**config.mk**
```make
export PLATFORM = asap7
export DESIGN_NAME = pipe_hold_ctrl
export DESIGN_NICKNAME = d
export VERILOG_FILES = /design/src/rtl/pipe_hold_ctrl.sv
export SDC_FILE = /design/constraint.sdc
export NUM_CORES = 1
export LEC_CHECK = 0
export BUFFER_PORTS_ARGS = -buffer_cell BUFx2_ASAP7_75t_R
export CORE_MARGIN = 1.5
export CORE_UTILIZATION = 34
export CORNER = WC
export CTS_BUF_LIST = BUFx2_ASAP7_75t_R
export CTS_CLUSTER_DIAMETER = 15
export CTS_CLUSTER_SIZE = 24
export DETAILED_ROUTE_END_ITERATION = 16
export GPL_TIMING_DRIVEN = 0
export PLACE_DENSITY = 0.86
export REMOVE_ABC_BUFFERS = 1
export SLEW_MARGIN = 20
export SYNTH_ARGS = -nofsm -noshare
export SYNTH_HDL_FRONTEND = slang
export SYNTH_SLANG_ARGS = --single-unit
```
**constraint.sdc**
```tcl
# times in ps, capacitances in fF
create_clock -name i_clk -period 340 [get_ports i_clk]
set_input_delay 51 -clock i_clk [delete_from_list [all_inputs] [get_ports i_clk]]
set_output_delay 51 -clock i_clk [all_outputs]
set_load 1 [all_outputs]
```
**src/rtl/pipe_hold_ctrl.sv**
```systemverilog
// pipe_hold_ctrl: per-stage hold/flush control for load-use, multi-cycle ops, mem wait and jump redirect.
// Define HOLD_CTRL_PERF_EN to build the saturating stall/flush performance counters.
module pipe_hold_ctrl #(
   parameter int                STAGES     = 4,
   parameter int                ADDR_W     = 32,
   parameter int                LOAD_CYC   = 1,
   parameter logic [STAGES-1:0] FLUSH_MASK = 4'b0110,
   parameter int                CNT_W      = 32
) (
   input  logic              i_clk,
   input  logic              i_reset,
   input  logic              i_jump_flag,
   input  logic [ADDR_W-1:0] i_jump_addr,
   input  logic              i_load_hazard,
   input  logic              i_busy_start,
   input  logic              i_busy_done,
   input  logic              i_mem_wait,
   output logic [STAGES-1:0] o_hold,
   output logic [STAGES-1:0] o_flush,
   output logic              o_jump_flag,
   output logic [ADDR_W-1:0] o_jump_addr,
   output logic [1:0]        o_state,
   output logic [CNT_W-1:0]  o_stall_cnt,
   output logic [CNT_W-1:0]  o_flush_cnt
);
   typedef enum logic [1:0] {S_RUN = 2'd0, S_LOAD = 2'd1, S_BUSY = 2'd2} state_t;
   // stage bits above 3 mirror bit3, so busy flushes everything from ex onward
   localparam logic [STAGES-1:0] BUSY_HOLD  = {{(STAGES-3){1'b0}}, 3'b111};
   localparam logic [STAGES-1:0] BUSY_FLUSH = {{(STAGES-3){1'b1}}, 3'b000};
   localparam logic [STAGES-1:0] LOAD_HOLD  = {{(STAGES-2){1'b0}}, 2'b11};
   localparam logic [STAGES-1:0] LOAD_FLUSH = {{(STAGES-3){1'b0}}, 3'b100};
   localparam logic [3:0]        LOAD_INIT  = (LOAD_CYC > 1) ? 4'(LOAD_CYC - 2) : 4'd0;

   state_t            r_state;
   state_t            w_state_nxt;
   logic [3:0]        r_cnt;
   logic [3:0]        w_cnt_nxt;
   logic [STAGES-1:0] w_hold;
   logic [STAGES-1:0] w_flush;
   logic              w_jump;

   always_comb begin
      w_hold      = '0;
      w_flush     = '0;
      w_jump      = 1'b0;
      w_state_nxt = r_state;
      w_cnt_nxt   = r_cnt;
      if (!i_reset) begin
         w_state_nxt = S_RUN;
         w_cnt_nxt   = '0;
      end else if (i_mem_wait) begin
         w_hold = '1;
      end else if (i_jump_flag && r_state != S_BUSY) begin
         w_jump      = 1'b1;
         w_flush     = FLUSH_MASK;
         w_state_nxt = S_RUN;
         w_cnt_nxt   = '0;
      end else if (r_state == S_BUSY) begin
         w_hold      = i_busy_done ? '0 : BUSY_HOLD;
         w_flush     = i_busy_done ? '0 : BUSY_FLUSH;
         w_state_nxt = i_busy_done ? S_RUN : S_BUSY;
      end else if (r_state == S_LOAD) begin
         w_hold      = LOAD_HOLD;
         w_flush     = LOAD_FLUSH;
         w_state_nxt = (r_cnt == 4'd0) ? S_RUN : S_LOAD;
         w_cnt_nxt   = (r_cnt == 4'd0) ? 4'd0 : r_cnt - 4'd1;
      end else if (i_busy_start) begin
         w_hold      = BUSY_HOLD;
         w_flush     = BUSY_FLUSH;
         w_state_nxt = S_BUSY;
      end else if (i_load_hazard) begin
         w_hold      = LOAD_HOLD;
         w_flush     = LOAD_FLUSH;
         w_state_nxt = (LOAD_CYC > 1) ? S_LOAD : S_RUN;
         w_cnt_nxt   = LOAD_INIT;
      end
   end

   always_ff @(posedge i_clk) begin
      if (!i_reset) begin
         r_state <= S_RUN;
         r_cnt   <= '0;
      end else begin
         r_state <= w_state_nxt;
         r_cnt   <= w_cnt_nxt;
      end
   end

   assign o_hold      = w_hold;
   assign o_flush     = w_flush;
   assign o_jump_flag = w_jump;
   assign o_jump_addr = w_jump ? i_jump_addr : '0;
   assign o_state     = r_state;

`ifdef HOLD_CTRL_PERF_EN
   logic [CNT_W-1:0] r_stall_cnt;
   logic [CNT_W-1:0] r_flush_cnt;

   always_ff @(posedge i_clk) begin
      if (!i_reset) begin
         r_stall_cnt <= '0;
         r_flush_cnt <= '0;
      end else begin
         if (|w_hold && r_stall_cnt != '1) r_stall_cnt <= r_stall_cnt + CNT_W'(1);
         if (w_jump && r_flush_cnt != '1) r_flush_cnt <= r_flush_cnt + CNT_W'(1);
      end
   end

   assign o_stall_cnt = r_stall_cnt;
   assign o_flush_cnt = r_flush_cnt;
`else
   assign o_stall_cnt = '0;
   assign o_flush_cnt = '0;
`endif
endmodule

```
==> results.ini, run 1 <==
[synthesis]
ys_seq_elements=6
avgSynthCellArea_um2=0.101
yosysWarnings=1
yosysUniqueCellTypes=27
ys_seq_area_frac=0.105
netlist_area_um2=16.6
syn_inst=164

[die]
die-area_um2=99.9
ios=146
die_w_um=9.99
rows=25
start_util=0.354
die_h_um=9.99
coreArea_um2=47.0

[sta]
finalCritPeriodShare=1.26
period_needed_ps=428
final-hold-violation-count=0
slew_headroom=0.726
setup_ws_ps=-88.4
finClkSkew_ps=3.03
final_max_slew_viol_count=0
setup_viol=45
max_freq_mhz=2330
fin_hold_ws_ps=58.2
worst_pin_slew_ps=87.7
grt_setup_unrepaired=true

[critical_path]
worstPathRequired_ps=289
crit_slowest_cell=DFFHQNx2
arrival_ps=377
startpoint_type=register
end_kind=primary output
path_class=register to primary output
path_delay_family=flip-flops
cp_common_cell=AND3x1
ff2ff_path_depth=7
path_depth=6
crit_path_max_fanout=5
path_buf_inv=3
slowest_delay_ps=117
crit_chain=BUFx6f -> INVx11 -> AND3x1 -> OA31x2 -> AND3x1 -> BUFx3

[power_and_ir_drop]
power_density_nw_per_um2=2780
p_leak_nw=420
irDropWorstVdd_mv=0.640
p_total_mw=0.0684

[placement]
port_buffers=80
place_congestion=0.582
dp_cells=285
dp_slack_ps=-131
dp_hpwl_um=471

[clock_tree]
path_clk_slew_ps=22
cts_made_buffers=3
root_buffer=BUFx2
cts_tree=built
insertion_delay_ps=54
clkSinkCount=6
htree_levels=1
cts_max_path_buffers=2

[drt]
ant_nets=0
wl_m3_um=242
drt-total-wl_um=593
wl_per_cell_um=1.91
firstDrtPassIters=4
wl_m2_um=171
drtIter0Drc=5
dr_total_vias=1567
m4_length_um=122
vias_per_cell=5.04
drc=0

[layout]
diodes=0
fin_nets=302
area_growth_pct=48.0
layout-drive-gt1-share=0.621
final_cells=311
nFillCells=243

[global_route]
grt_overflow_total=0
grt_usage=0.0696
grt_start_max_net_pins=18
grt_pass1_vias=1702
grt_pass1_wl_um=868

[hold_path]
holdPathStages=2
hold_class=input port to register

[run]
cap_viol_max_count=0

[run_status]
violations=negative setup slack
status=finished, violations left

[power breakdown]
part | total, mW | switching, mW | internal (mW)
combinational | 0.0375 | 0.0174 | 0.0197
clock | 0.0136 | 0.00660 | 0.00698
sequential | 0.0173 | 0.000382 | 0.0169
total | 0.0684 | 0.0244 | 0.0436
[kinds of logic after synthesis]
| family | Yosys count | synth area share |
|---|---|---|
| AOI/OAI and AO/OA | 19 | 0.163 |
| other | 1 | 0.00263 |
| buffers and inverters | 82 | 0.388 |
| xor gates and xnor gates | 1 | 0.00964 |
| DFF | 6 | 0.105 |
| and+or+nand+nor | 55 | 0.331 |
[sequential cells by signal, summed over array words and instances (netlist names)]
signal   cells
r_cnt        4
o_state      2
[what timing repair did]
action	4_1_cts	5_1_grt
setup buffers	17	4
gates cloned	3	0
hold buffers	0	0
endpoints found under the setup margin	44	45
endpoints found under the hold margin	0	0
pin swaps	31	8
resized for setup	50	6
[layer usage]
metal | GRT usage | up-vias | part of all wire
M7 | 0 | - | 0
M6 | 0 | 0 | 0
M5 | 0.0313 | 2 | 0.094
M4 | 0.0751 | 68 | 0.21
M3 | 0.131 | 183 | 0.41
M2 | 0.106 | 722 | 0.29
M1 | - | 592 | -
[placed cells by master, fill, tap and decap left out]
master    instances
BUFx6f           16
OR3x1             2
DFFHQNx2          2
AND4x2            4
AO21x1            3
OR2x2             1
BUFx3            31
AOI221x1          1
AO31x2            1
INVx1             7
AND3x1            8
BUFx2            56
AND2x2           27
INVx5             1
INVx11            1
AOI211x1          3
OA21x2            7
OA31x2            3
NOR3x1            1
XOR2x2            1
AO32x1            1
TIELOx1          65
AND2x4            9
OR2x6             1
NAND2x2           1
NOR2x1            3
AND4x1            1
DFFHQNx1          4
[area by class of cell]
type / instances / area [um^2] / area share
flip-flops and latches: 6 / 1.78 / 0.0722
repair buffers: 100 / 8.91 / 0.362
tie cells: 65 / 2.84 / 0.115
multi-input cells: 78 / 8.82 / 0.358
inverters: 9 / 0.598 / 0.0243
clock buffers: 3 / 0.219 / 0.00888
well taps: 50 / 1.46 / 0.0592
[per-stage QoR]
stage / setup TNS, ps / area, um^2 / utilization
after CTS: -3039 / 24.3 / 0.516
after global placement: -4522 / 20.9 / 0.444
after detailed placement: -4719 / 20.9 / 0.444
after floorplan: -2557 / 13.6 / -
after global routing: -3828 / 24.6 / 0.524
final: -3289 / 24.6 / 0.524
[path summary, 6_finish.rpt]
path	from	endpoint	slack, ps
setup / recovery	o_state[0]	o_flush[3]	-88
hold reg to reg	r_cnt[3]	r_cnt[3]	84
hold / removal	i_reset	r_cnt[2]	58
setup reg to reg	o_state[0]	r_cnt[1]	-63
[worst register-to-register path, stage delays in order (launching register included)]
cell and delay (ps):
DFFHQNx2 117, BUFx6f 47, BUFx2 34, BUFx6f 25, OR2x6 40, AOI211x1 43, AND3x1 45, AO32x1 36
[Yosys cell counts, drive strengths merged]
cell	number	area share
AND2	36	0.22
AND3	8	0.042
AND4	2	0.013
AO21	3	0.016
AO31	1	0.014
AO32	1	0.0070
AOI211	3	0.032
AOI221	1	0.012
BUF	73	0.35
DFFHQN	6	0.11
INV	9	0.036
NAND2	1	0.0088
NOR2	3	0.016
NOR3	1	0.0096
OA21	7	0.043
OA31	3	0.039
OR2	2	0.011
OR3	2	0.011
TIELO	1	0.0026
XOR2	1	0.0096
Note: power is estimated with default switching activity, not from simulation.
==> run 2: changes to the inputs <==
--- a/config.mk
+++ b/config.mk
@@ -6,7 +6,6 @@
 export NUM_CORES = 1
 export LEC_CHECK = 0
 export BUFFER_PORTS_ARGS = -buffer_cell BUFx2_ASAP7_75t_R
-export CORE_MARGIN = 1.5
 export CORE_UTILIZATION = 34
 export CORNER = WC
 export CTS_BUF_LIST = BUFx2_ASAP7_75t_R
@@ -14,7 +13,7 @@
 export CTS_CLUSTER_SIZE = 24
 export DETAILED_ROUTE_END_ITERATION = 16
 export GPL_TIMING_DRIVEN = 0
-export PLACE_DENSITY = 0.86
+export PLACE_DENSITY = 0.88
 export REMOVE_ABC_BUFFERS = 1
 export SLEW_MARGIN = 20
 export SYNTH_ARGS = -nofsm -noshare
==> run 2 against run 1 <==
The run still ends with negative setup slack unresolved. Core utilization grew 1.6 points. Count of clock-buffer cells in the layout is the same. Sequential power is essentially flat. Largest power group unchanged. Sequential share of layout area shrank 0.21 points. Non-clock buffer count grew 2. Clock power shrank 7%.
==> results.ini, run 2 (synthesized netlist as in run 1, its figures left out) <==
[global_route]
grt_overflow_total=0  ; unchanged
grt_usage=0.0736  ; +0.00394
grt_pass1_vias=1655  ; -2.8%
grt_start_max_net_pins=17  ; -1
grt_pass1_wl_um=742  ; -15%

[run_status]
violations=negative setup slack
status=finished, violations left

[power_and_ir_drop]
power_density_nw_per_um2=2650  ; -4.4%
irDropWorstVdd_mv=0.421  ; -34%
p_leak_nw=455  ; +8.3%

[layout]
area_growth_pct=52.4
largest_reg_flops=4  ; unchanged
fin_nets=303  ; +0.33%
diodes=0  ; unchanged
layout-drive-gt1-share=0.622  ; +0.00145
final_cell_mix=65 x TIELOx1, 64 x BUFx2, 25 x BUFx6f, 21 x AND2x2, 16 x BUFx3
max_flop_register=r_cnt
layout_commonest_cell=TIELOx1

[die]
start_util=0.354  ; unchanged
die_h_um=8.99  ; -10%
rows=25  ; unchanged
ios=146  ; unchanged
die_w_um=8.99  ; -10%
die-area_um2=80.9  ; -19%
coreArea_um2=47.0  ; unchanged

[drt]
drt-total-wl_um=507  ; -15%
firstDrtPassIters=3  ; -1
drtIter0Drc=16  ; +11
wl_per_cell_um=1.63  ; -15%
ant_nets=0  ; unchanged
dr_total_vias=1562  ; -0.32%
drc=0  ; unchanged
vias_per_cell=5.01  ; -0.64%

[placement]
place_congestion=0.554  ; -4.9%
port_buffers=80  ; unchanged
dp_hpwl_um=384  ; -19%

[sta]
final-hold-violation-count=0  ; unchanged
setup_ws_ps=-83.3  ; +5.14 ps
fin_tns_setup_ps=-2959  ; +330 ps
setup_viol=45  ; unchanged
worst_pin_slew_ps=86.0  ; -1.63 ps
fin_hold_ws_ps=58.4  ; +0.154 ps
slew_headroom=0.731  ; +0.00511
period_needed_ps=423  ; -5.14 ps
max_freq_mhz=2360  ; +1.2%
final_max_slew_viol_count=0  ; unchanged
finalCritPeriodShare=1.24  ; -0.0151
grt_setup_unrepaired=true
finClkSkew_ps=2.70  ; -0.328 ps

[critical_path]
arrival_ps=372  ; -5 ps
startpoint=o_state[0]
crit_slowest_cell=DFFHQNx2
reg2reg_from=o_state[0]
slowest_delay_ps=91  ; -26 ps
end_kind=primary output
path_class=register to primary output
startpoint_type=register
crit_chain=BUFx6f -> BUFx6f -> INVx11 -> AND3x1 -> OA31x2 -> AND3x1 -> BUFx3
worstPathRequired_ps=289  ; about the same
ff2ff_path_depth=9  ; +2
crit_path_max_fanout=4  ; -1

[clock_tree]
cts_tree=built
insertion_delay_ps=53  ; about the same
htree_levels=1  ; unchanged
holdBufCountCts=0  ; unchanged
clkSinkCount=6  ; unchanged
path_clk_slew_ps=19  ; -3 ps
cts_made_buffers=3  ; unchanged
root_buffer=BUFx2
cts_max_path_buffers=2  ; unchanged

[hold_path]
hold_class=input port to register
hold_start=i_reset
holdPathStages=2  ; unchanged

[run]
cap_viol_max_count=0  ; unchanged

-- run 2: cell types whose count changed in the layout (fill, tap and decap cells not counted), sizes merged --
cell | previous run | this run
BUF | 103 | 105
AND4 | 5 | 4
-- run 2: layout make-up --
type,instances,area [um^2]
Tap cell,50,1.46
Multi-Input combinational cell,77,8.97
Fill cell,224,21.7
Timing Repair Buffer,102,9.49
Sequential cell,6,1.78
Tie cell,65,2.84
Inverter,9,0.598
Clock buffer,3,0.219
-- run 2: stage by stage --
| step | utilization | instance area, um^2 | total power, mW | std cells | setup WS, ps |
|---|---|---|---|---|---|
| 3_5_place_dp | 0.444 | 20.9 | 0.0459 | 285 | -130 |
| 3_3_place_gp | 0.444 | 20.9 | 0.0456 | 285 | -126 |
| 6_report | 0.539 | 25.4 | 0.0673 | 312 | -83.3 |
| 2_1_floorplan | - | 13.6 | 0.0335 | 155 | -76.9 |
| 5_1_grt | 0.539 | 25.4 | 0.0703 | 312 | -93.9 |
| 4_1_cts | 0.510 | 24.0 | 0.0641 | 305 | -88.2 |
-- run 2: timing repair --
action                     in CTS  in global routing
setup endpoints to repair      44                 45
gates resized for setup        52                 16
cloned                          3                  0
pin swaps                      19                 16
setup buffers                  14                  7
-- run 2: worst paths after layout --
| kind | to | slack [ps] |
|---|---|---|
| setup / recovery | o_flush[3] | -83 |
| hold / removal | r_cnt[2] | 58 |
| setup reg to reg | o_state[1] | -50 |
| hold reg to reg | r_cnt[3] | 84 |
-- run 2: power by group --
part           switching, mW  internal [mW]  total [mW]  leakage (nW)
combinational         0.0171         0.0198      0.0373           436
sequential          0.000371         0.0169      0.0173          16.3
clock                0.00578        0.00695      0.0127          2.83
-- run 2: worst max-delay path: cells and delay by family (launching register included) --
| family | cells | cell delay (ps) |
|---|---|---|
| buffers and inverters | 4 | 106 |
| AOI/OAI and AO/OA | 1 | 44 |
| and+or+nand+nor | 2 | 75 |
| DFF | 1 | 91 |
-- run 2: per-layer routing --
| layer | routed length, um | global-route usage |
|---|---|---|
| M7 | 0 | 0 |
| M6 | 0 | 0 |
| M5 | 56 | 0.0456 |
| M4 | 113 | 0.0808 |
| M3 | 201 | 0.131 |
| M2 | 135 | 0.111 |
==> run 3: changes to the inputs <==
--- a/config.mk
+++ b/config.mk
@@ -5,7 +5,9 @@
 export SDC_FILE = /design/constraint.sdc
 export NUM_CORES = 1
 export LEC_CHECK = 0
+export ABC_CLOCK_PERIOD_IN_PS = 340
 export BUFFER_PORTS_ARGS = -buffer_cell BUFx2_ASAP7_75t_R
+export CORE_MARGIN = 1
 export CORE_UTILIZATION = 34
 export CORNER = WC
 export CTS_BUF_LIST = BUFx2_ASAP7_75t_R
==> constraint.sdc (replaced) <==
# times in ps, capacitances in fF
create_clock -name i_clk -period 340 [get_ports i_clk]
set_input_delay 102 -clock i_clk [delete_from_list [all_inputs] [get_ports i_clk]]
set_output_delay 102 -clock i_clk [all_outputs]
set_load 1 [all_outputs]
==> run 3 against run 2 <==
The flow still finishes with violations (negative setup slack). Sequential share of layout area shrank 0.16 points. Maximum frequency down 11%. Largest cell class unchanged. Setup slack lost 50 ps. Final area is 2.3% higher. Highest routed layer unchanged. Critical path depth unchanged. Die area unchanged. Via count up 1.3%. First-iteration DRC count shrank 38%. Cell count up 0.64%. Wire length up 1.2%. Clock skew hardly changed. Sequential power about the same.
==> results.ini, run 3 (synthesized netlist as in run 1, its figures left out) <==
[drt]
drtIter0Drc=10  ; -6
wl_per_cell_um=1.63  ; +0.54%
drt-total-wl_um=513  ; +1.2%
dr_total_vias=1582  ; +1.3%
firstDrtPassIters=3  ; unchanged
vias_per_cell=5.04  ; +0.64%
drc=0  ; unchanged
ant_nets=0  ; unchanged

[global_route]
grt_start_max_net_pins=17  ; unchanged
grt_usage=0.0738  ; +0.000275
grt_pass1_wl_um=748  ; +0.81%
grt_overflow_total=0  ; unchanged
grt_pass1_vias=1671  ; +0.97%

[clock_tree]
htree_levels=1  ; unchanged
path_clk_slew_ps=19  ; about the same
insertion_delay_ps=53  ; about the same
cts_tree=built
root_buffer=BUFx2
cts_max_path_buffers=2  ; unchanged
clkSinkCount=6  ; unchanged
cts_made_buffers=3  ; unchanged
holdBufCountCts=0  ; unchanged

[critical_path]
worstPathRequired_ps=238  ; -51 ps
crit_path_max_fanout=4  ; unchanged
startpoint=o_state[0]
end_kind=primary output
startpoint_type=register
reg2reg_from=o_state[0]
rrSetupSlack_ps=-49  ; about the same
worstReg2RegEnd=o_state[1]
path_class=register to primary output
arrival_ps=371  ; about the same
ff2ff_path_depth=9  ; unchanged
critPathCapture=o_flush[3]

[die]
die_w_um=8.99  ; unchanged
ios=146  ; unchanged
die-area_um2=80.9  ; unchanged
die_h_um=8.99  ; unchanged
coreArea_um2=47.0  ; unchanged
start_util=0.354  ; unchanged
rows=25  ; unchanged

[run]
cap_viol_max_count=0  ; unchanged

[layout]
layout-drive-gt1-share=0.629  ; +0.00665
final_area_um2=25.9  ; +2.3%
largest_reg_flops=4  ; unchanged
final_cells=314  ; +0.64%
final_cell_mix=65 x TIELOx1, 53 x BUFx2, 29 x BUFx6f, 25 x BUFx3, 21 x AND2x2
layout_commonest_cell=TIELOx1
fin_nets=305  ; +0.66%
area_growth_pct=55.9
post-route-util=0.552  ; +0.0124
max_flop_register=r_cnt
diodes=0  ; unchanged
nFillCells=225  ; +0.45%

[power_and_ir_drop]
p_leak_nw=482  ; +6.0%
p_total_mw=0.0687  ; +2.1%
power_density_nw_per_um2=2650  ; -0.23%
irDropWorstVdd_mv=0.428  ; +1.6%

[sta]
slew_headroom=0.729  ; -0.00261
setup_ws_ps=-133  ; -49.8 ps
final_max_slew_viol_count=0  ; unchanged
finClkSkew_ps=2.68  ; -0.0254 ps
final-hold-violation-count=0  ; unchanged
period_needed_ps=473  ; +49.8 ps
worst_pin_slew_ps=86.9  ; +0.835 ps
finalCritPeriodShare=1.39  ; +0.146
max_freq_mhz=2110  ; -11%
setup_viol=47  ; +4.4%
fin_hold_ws_ps=84.6  ; +26.2 ps
grt_setup_unrepaired=true

[placement]
dp_cells=285  ; unchanged
port_buffers=80  ; unchanged
dp_hpwl_um=384  ; unchanged
place_congestion=0.554  ; unchanged
placed_area_um2=20.9  ; unchanged

[hold_path]
holdPathStages=1  ; -1
hold_class=register to register

[run_status]
violations=negative setup slack
status=finished, violations left

## run 3: how the worst min path moves through the flow
stage          slack (ps)  endpoint     start
2_1_floorplan          79  r_cnt[3]  r_cnt[3]
3_3_place_gp           84  r_cnt[3]  r_cnt[3]
3_5_place_dp           83  r_cnt[3]  r_cnt[3]
4_1_cts                84  r_cnt[3]  r_cnt[3]
5_1_grt                89  r_cnt[3]  r_cnt[3]
6_report               85  r_cnt[3]  r_cnt[3]
## run 3: metal layers
metal	global-route usage	share of wire	up-vias	routed length (um)
M6	0	0	0	0
M3	0.133	0.40	195	204
M5	0.0456	0.11	0	57
M7	0	0	-	0
M1	-	-	595	-
M2	0.110	0.26	720	135
M4	0.0808	0.22	72	115
## run 3: layout make-up
class | count | area [um^2] | share of cell area
Sequential cell | 6 | 1.78 | 0.0686
Multi-Input combinational cell | 77 | 8.98 | 0.346
Tap cell | 50 | 1.46 | 0.0562
Timing Repair Buffer | 104 | 10.1 | 0.388
Inverter | 9 | 0.598 | 0.0230
Clock buffer | 3 | 0.219 | 0.00843
Tie cell | 65 | 2.84 | 0.110
## run 3: report_power, final
part / internal (mW) / total (mW) / switching [mW]
Combinational: 0.0209 / 0.0387 / 0.0172
Clock: 0.00695 / 0.0127 / 0.00578
Sequential: 0.0169 / 0.0173 / 0.000378
## run 3: metrics by stage
stage	setup TNS (ps)	setup slack [ps]
2_1_floorplan	-4536	-128
3_3_place_gp	-6502	-177
3_5_place_dp	-6631	-181
4_1_cts	-5212	-139
5_1_grt	-5552	-144
6_report	-4993	-133
## run 3: repair_timing
action | CTS | global route
setup buffers | 15 | 8
pin swaps | 19 | 22
setup endpoints to repair | 46 | 46
resized for setup | 57 | 27
gates cloned | 3 | 0
## run 3: critical path, stage by stage, from the launching register on
cell	delay, ps
DFFHQNx2	91
BUFx6f	37
BUFx6f	31
INVx11	12
AND3x1	36
OA31x2	45
AND3x1	38
BUFx3	27
